==> src/rtl/mem_port_arbiter.sv <==
// Arbiter sharing the single-port data SRAM between the MEM-stage data port
// and the IF-stage fetch port. Data has priority; fetch is forced through after
// STARVE_LIMIT consecutive data grants made while it waits. The synchronous-read
// response is steered back to whichever requester issued the read.
module mem_port_arbiter #(
   parameter int unsigned STARVE_LIMIT = 3,
   parameter int unsigned CNT_W        = 2
) (
   input  logic        clk,
   input  logic        rst,
   input  logic        d_req,
   input  logic [1:0]  d_we,
   input  logic [31:0] d_addr,
   input  logic [31:0] d_wdata,
   output logic        d_gnt,
   output logic        d_rvalid,
   output logic [31:0] d_rdata,
   input  logic        i_req,
   input  logic [31:0] i_addr,
   output logic        i_gnt,
   output logic        i_rvalid,
   output logic [31:0] i_rdata,
   output logic        sram_read,
   output logic [1:0]  sram_write,
   output logic [31:0] sram_addr,
   output logic [31:0] sram_wdata,
   input  logic [31:0] sram_rdata
);

   localparam logic [1:0] OWN_NONE = 2'd0;
   localparam logic [1:0] OWN_DATA = 2'd1;
   localparam logic [1:0] OWN_INST = 2'd2;

   localparam logic [CNT_W-1:0] LIMIT = CNT_W'(STARVE_LIMIT);

   logic [CNT_W-1:0] starve_cnt;
   logic [1:0]       rsp_owner;
   logic             starved;
   logic             d_load;

   assign starved = (starve_cnt == LIMIT);
   assign d_load  = (d_we == 2'b00);

   // Grant selection: data wins unless fetch has waited STARVE_LIMIT data grants
   always_comb begin
      d_gnt = 1'b0;
      i_gnt = 1'b0;
      if (!rst) begin
         if (d_req && i_req) begin
            d_gnt = !starved;
            i_gnt = starved;
         end else begin
            d_gnt = d_req;
            i_gnt = i_req;
         end
      end
   end

   // SRAM port mux driven by the granted requester; idle drives zeros
   always_comb begin
      sram_read  = 1'b0;
      sram_write = 2'b00;
      sram_addr  = '0;
      sram_wdata = '0;
      if (d_gnt) begin
         sram_read  = d_load;
         sram_write = d_we;
         sram_addr  = d_addr;
         sram_wdata = d_wdata;
      end else if (i_gnt) begin
         sram_read  = 1'b1;
         sram_addr  = i_addr;
      end
   end

   // Count data grants taken while fetch waits, saturating at the limit
   always_ff @(posedge clk) begin
      if (rst) begin
         starve_cnt <= '0;
      end else if (i_gnt || !i_req) begin
         starve_cnt <= '0;
      end else if (d_gnt && !starved) begin
         starve_cnt <= starve_cnt + CNT_W'(1);
      end
   end

   // Track which requester owns the read data returning next cycle
   always_ff @(posedge clk) begin
      if (rst) begin
         rsp_owner <= OWN_NONE;
      end else if (d_gnt && d_load) begin
         rsp_owner <= OWN_DATA;
      end else if (i_gnt) begin
         rsp_owner <= OWN_INST;
      end else begin
         rsp_owner <= OWN_NONE;
      end
   end

   // Steer SRAM read data to its owner; rst drops a response still in flight
   always_comb begin
      d_rvalid = !rst && (rsp_owner == OWN_DATA);
      i_rvalid = !rst && (rsp_owner == OWN_INST);
      d_rdata  = d_rvalid ? sram_rdata : '0;
      i_rdata  = i_rvalid ? sram_rdata : '0;
   end

endmodule

==> config.mk <==
export PLATFORM = asap7
export DESIGN_NAME = mem_port_arbiter
export DESIGN_NICKNAME = d
export VERILOG_FILES = /design/src/rtl/mem_port_arbiter.sv
export SDC_FILE = /design/constraint.sdc
export NUM_CORES = 1
export LEC_CHECK = 0
export BUFFER_PORTS_ARGS = -buffer_cell BUFx2_ASAP7_75t_R
export CAP_MARGIN = 15
export CORE_MARGIN = 1.2
export CORE_UTILIZATION = 30
export CORNER = WC
export DETAILED_ROUTE_END_ITERATION = 6
export HOLD_SLACK_MARGIN = 6.0
export PLACE_DENSITY_LB_ADDON = 0.2
export RECOVER_POWER = 50
export SLEW_MARGIN = 20
export SYNTH_ARGS = -nofsm -noshare
export SYNTH_HDL_FRONTEND = slang
export SYNTH_SLANG_ARGS = --single-unit
==> constraint.sdc <==
# times in ps, capacitances in fF
create_clock -name clk -period 430 [get_ports clk]
set_input_delay 86 -clock clk [delete_from_list [all_inputs] [get_ports clk]]
set_output_delay 86 -clock clk [all_outputs]
set_load 2 [all_outputs]
==> results of run 1 <==
==> kinds of logic (layout without fill, tap and decap cells) <==
family | after synthesis | count (layout) | share of synthesized area (%)
AND/OR/NAND/NOR | 108 | 108 | 48.4
AO/OA/AOI/OAI | 35 | 35 | 20.7
flip-flops | 4 | 4 | 5.96
XOR/XNOR | 1 | 1 | 0.819
buffers and inverters | 55 | 285 | 24.1
==> worst paths after layout <==
| path | startpoint | end | slack [ps] | cells past startpoint |
|---|---|---|---|---|
| min | d_req | starve_cnt[1] | 73 | 2 |
| min reg2reg | starve_cnt[0] | starve_cnt[0] | 117 | 2 |
| max | starve_cnt[0] | sram_addr[20] | -21 | 5 |
| max reg2reg | starve_cnt[0] | rsp_owner[0] | 167 | 4 |
==> registers in the layout (all words and copies together), names as in the netlist <==
name        flops
rsp_owner       2
starve_cnt      2
==> per-stage QoR <==
stage,setup TNS [ps],utilization (%)
2_1_floorplan,0,-
3_3_place_gp,0,59.8
3_5_place_dp,0,59.8
4_1_cts,-311,60.9
5_1_grt,-1107,61.1
6_report,-476,61.1
==> power by group through the flow <==
stage          registers, uW  logic (uW)  clock network (uW)
2_1_floorplan           9.44        27.3                   0
3_3_place_gp            9.38        49.0                   0
3_5_place_dp            9.38        49.4                   0
4_1_cts                 9.19        51.1                8.71
5_1_grt                 9.20        53.8                9.07
6_report                9.19        51.6                8.57
==> synth_stat cells <==
library cell,count
OA211x2,1
NOR2x1,1
BUFx3,32
BUFx2,14
AND2x2,100
AO32x1,32
AO21x1,1
OR2x2,1
XOR2x2,1
OAI21x1,1
AND4x1,2
AND3x1,4
DFFHQNx1,4
INVx1,4
BUFx6f,5
==> routing by layer <==
layer,track usage [%],up-vias,wire length (um)
M6,0,0,0
M1,-,1122,-
M3,16.6,328,362
M4,8.44,126,192
M2,18.0,1306,297
M7,0,-,0
M5,5.72,2,112
==> worst max-delay path: stages (launching register included) <==
cell and delay (ps):
DFFHQNx1 76, OR2x2 40, OA211x2 62, BUFx12f 41
AO32x1 55, BUFx3 33
==> what timing repair did <==
action                                  CTS  global route
pin swaps                                 1             1
endpoints found under the setup margin   47            67
gates resized for setup                  26            15
setup buffers                             0             0
==> area by class of cell <==
cell class	count	area (um2)	area share (%)
timing repair buffer	278	21.3	55.7
multi-input combinational	144	13.7	35.8
inverter	4	0.175	0.458
clock buffer	3	0.219	0.572
tap	58	1.69	4.42
sequential	4	1.17	3.05
==> results.yml, run 1 <==
grt:
  grt_pass1_vias: 2760
  gr-total-overflow: 0
  grt_use_total_pct: 9.79
  grt_start_max_net_pins: 42
  grt_pass1_wl_um: 1390
power_and_ir_drop:
  p_comb_share_pct: 74.4
  pwr_density_cell_nw_per_um2: 1810
  power_leakage_uw: 0.704
  pwr-share-seq_pct: 13.3
  p_int_uw: 44.8
  total_power_uw: 69.3
  clockPowerShare_pct: 12.4
  irDropWorstVdd_v: 0.000570
  switching_share_pct: 34.4
  power.switching_uw: 23.8
synthesis:
  yosysTopAreaCellShare_pct: 44.7
  yosysWarnings: 1
  netlist_instances: 203
  synth_fp_nets: 337
  synth_area_leader_cell: "AND2x2"
  seq_area_frac_synth_pct: 5.96
  syn_area_per_cell_um2: 0.0965
  ys_seq_elements: 4
  synth_cell_type_count: 15
  synthesis.area_um2: 19.6
  synth_area_leaders: "AND2x2 (45%), AO32x1 (19%), BUFx3 (14%)"
cells_and_area:
  final_cell_area_um2: 38.2
  mostFrequentLayoutCell: "BUFx2"
  antenna-diode-count: 0
  drive_gt1_share_pct: 88.7
  layout_common_cells: "BUFx2 (239), AND2x2 (100), BUFx3 (39)"
  areaGrowthSynthToFinish_pct: 95.2
  final_cells: 491
  fill_cells: 400
  nNetsFinal: 569
cts:
  cts_buffers: 3
  cts.htree.levels: 1
  hold_buffers: 0
  clk_path_buf_depth: 2
  cts_root_buf: "BUFx2"
  tritoncts: "done"
  clk_pin_slew_ps: 13
  cts_sinks: 4
  worstSkewPairLatency_ps: 49
routing:
  wl_per_cell_um: 1.97
  drt_iter0_markers: 66
  vias_per_cell: 5.87
  drc_errors: 0
  drt-total-wl_um: 965
  final_antenna_net_count: 0
  num_vias: 2884
  drtPass1Iterations: 3
timing:
  drv_slew: 0
  grt_setup_unrepaired: "true"
  clock_skew_ps: 1.19
  period_needed_ps: 451
  fin_crit_sh_pct: 105
  fin_ws_ps: -21.4
  tightest_slew_ps: 133
  setup_viol: 36
  slew_headroom_pct: 58.3
  whs_ps: 73.3
  fmax_mhz: 2220
  hold_viol: 0
job:
  max_cap_viol_count: 0
floorplanning:
  fp-row-count: 29
  core-area_um2: 62.6
  ios: 269
  die_h_um: 10.5
  die_area_um2: 110
  die-width_um: 10.5
  start_util_pct: 31.3
setup_path:
  crit_arrival_ps: 365
  path_max_fanout: 41
  start_kind: "flop"
  endpoint_kind: "primary output"
  required_ps: 344
  path_class: "reg2out"
hold_path:
  worstHoldPathType: "in2reg"
place:
  dp_hpwl_um: 852
  gp_congestion: 0.583
  io_buffers: 268
  place_ws_ps: 5.76
  placed_area_um2: 37.4
  dp_cells: 488
run_status:
  status: "finished with violations"
  violations: "setup timing"
(Power assumes the default switching activity.)
==> run 2: changes to the inputs <==
--- a/config.mk
+++ b/config.mk
@@ -7,8 +7,10 @@
 export LEC_CHECK = 0
 export BUFFER_PORTS_ARGS = -buffer_cell BUFx2_ASAP7_75t_R
 export CAP_MARGIN = 15
+export CELL_PAD_IN_SITES_DETAIL_PLACEMENT = 0
+export CELL_PAD_IN_SITES_GLOBAL_PLACEMENT = 2
 export CORE_MARGIN = 1.2
-export CORE_UTILIZATION = 30
+export CORE_UTILIZATION = 12
 export CORNER = WC
 export DETAILED_ROUTE_END_ITERATION = 6
 export HOLD_SLACK_MARGIN = 6.0
==> results.yml, run 2 (same netlist as run 1, synthesis figures left out) <==
run_status:
  violations: "setup timing"
  status: "finished with violations"
cts:
  clk_pin_slew_ps: 15
  tritoncts: "done"
  post-cts-setup-buffers: 0
  clk_path_buf_depth: 2
  worstSkewPairLatency_ps: 63
  cts.htree.levels: 1
  cts_sinks: 4
  cts_buffers: 3
  cts_root_buf: "BUFx4"
floorplanning:
  core-area_um2: 158
  ios: 269
  fp-row-count: 46
  die_h_um: 15.2
  start_util_pct: 12.4
  die_area_um2: 230
  die-width_um: 15.2
power_and_ir_drop:
  power.switching_uw: 24.2
  clockPowerShare_pct: 17.4
  irDropWorstVdd_v: 0.000274
  p_comb_share_pct: 70.3
  p_int_uw: 49.5
  switching_share_pct: 32.5
  total_power_uw: 74.4
  pwr_density_cell_nw_per_um2: 1870
  power_leakage_uw: 0.723
  pwr-share-seq_pct: 12.3
grt:
  grt_pass1_vias: 2809
  gr-total-overflow: 0
  grt_use_total_pct: 5.11
  grt_pass1_wl_um: 1480
  grt_start_max_net_pins: 43
hold_path:
  holdCritStartpoint: "d_req"
  worstHoldPathType: "in2reg"
setup_path:
  cpMaxStageDelayCell: "DFFHQNx1"
  max_stage_delay_ps: 78
  worstPathCellList: "OR2x2 -> OA211x2 -> BUFx12f -> AO32x1 -> BUFx3"
  path_max_fanout: 42
  endpoint_kind: "primary output"
  crit_arrival_ps: 376
  required_ps: 344
  r2r_start: "starve_cnt[0]"
  startpoint: "starve_cnt[0]"
  path_class: "reg2out"
  start_kind: "flop"
routing:
  drt-total-wl_um: 1060
  drc_errors: 0
  num_vias: 2819
  vias_per_cell: 5.34
  drt_iter0_markers: 70
  drtPass1Iterations: 4
  final_antenna_net_count: 0
  wl_per_cell_um: 2.01
place:
  io_buffers: 268
  gp_congestion: 0.561
  dp_hpwl_um: 949
cells_and_area:
  mostFrequentLayoutCell: "BUFx2"
  drive_gt1_share_pct: 88.8
  nNetsFinal: 572
  fill_cells: 763
  antenna-diode-count: 0
  areaGrowthSynthToFinish_pct: 103
  layout_common_cells: "BUFx2 (236), AND2x2 (98), BUFx3 (40)"
  reg_top3: "rsp_owner: 2 flops, starve_cnt: 2 flops"
timing:
  whs_ps: 58.3
  tightest_slew_ps: 140
  fmax_mhz: 2170
  period_needed_ps: 462
  drv_slew: 0
  grt_setup_unrepaired: "true"
  setup_viol: 84
  clock_skew_ps: 0.862
  slew_headroom_pct: 56.4
  fin_ws_ps: -31.7
  tns_ps: -1585
  fin_crit_sh_pct: 107
  hold_viol: 0
job:
  max_cap_viol_count: 0
run 2: changes by cell type in the layout (fill, tap and decap cells not counted), sizes merged:
cell	change
BUF	+3
run 2: layer usage:
layer  routed length, um  vias to the layer above  global-route usage (%)  share of wire [%]
M7                     0                        -                       0                  0
M6                     0                        0                       0                  0
M5                   154                        0                    4.51                 15
M4                   186                      143                    3.44                 18
M3                   393                      296                    8.50                 37
M2                   326                     1252                    9.19                 31
M1                     -                     1128                       -                  -
run 2: final timing paths:
path | depth (start not counted) | endpoint | slack [ps]
max | 5 | sram_addr[31] | -32
min | 2 | starve_cnt[1] | 58
max reg2reg | 4 | rsp_owner[0] | 164
min reg2reg | 2 | starve_cnt[0] | 119
run 2: repair_timing:
action	CTS	global route
resized for setup	45	5
pin swaps	0	1
setup endpoints to repair	67	69
hold buffers	0	0
run 2: power by group through the flow:
stage               clock network [uW]  logic (uW)  registers (uW)
detailed placement                   0        50.1            9.38
finish                            12.9        52.3            9.16
floorplan                            0        27.3            9.44
global placement                     0        50.1            9.38
CTS                               12.9        52.9            9.16
global route                      13.7        54.9            9.17
run 2: area by class of cell:
class / instances / area [um2] / area share (%)
repair buffers: 281 / 21.7 / 54.4
multi-input cells: 144 / 13.8 / 34.7
well taps: 92 / 2.68 / 6.74
flip-flops and latches: 4 / 1.17 / 2.93
clock buffers: 3 / 0.306 / 0.769
inverters: 4 / 0.175 / 0.440
run 2: metrics by stage:
stage | setup WS [ps] | std cells | util (%) | cell area [um2]
CTS | -31.4 | 528 | 25.3 | 39.8
floorplan | 31.1 | 203 | - | 19.6
finish | -31.7 | 528 | 25.3 | 39.8
global route | -42.3 | 528 | 25.3 | 39.8
detailed placement | 5.99 | 525 | 24.5 | 38.6
global placement | 9.13 | 525 | 24.5 | 38.6
run 2: critical path, delay by kind of cell, from the launching register on:
family	cells	cell delay [ps]
flip-flops	1	78
buffers and inverters	2	74
AND/OR/NAND/NOR	1	41
AO/OA/AOI/OAI	2	114
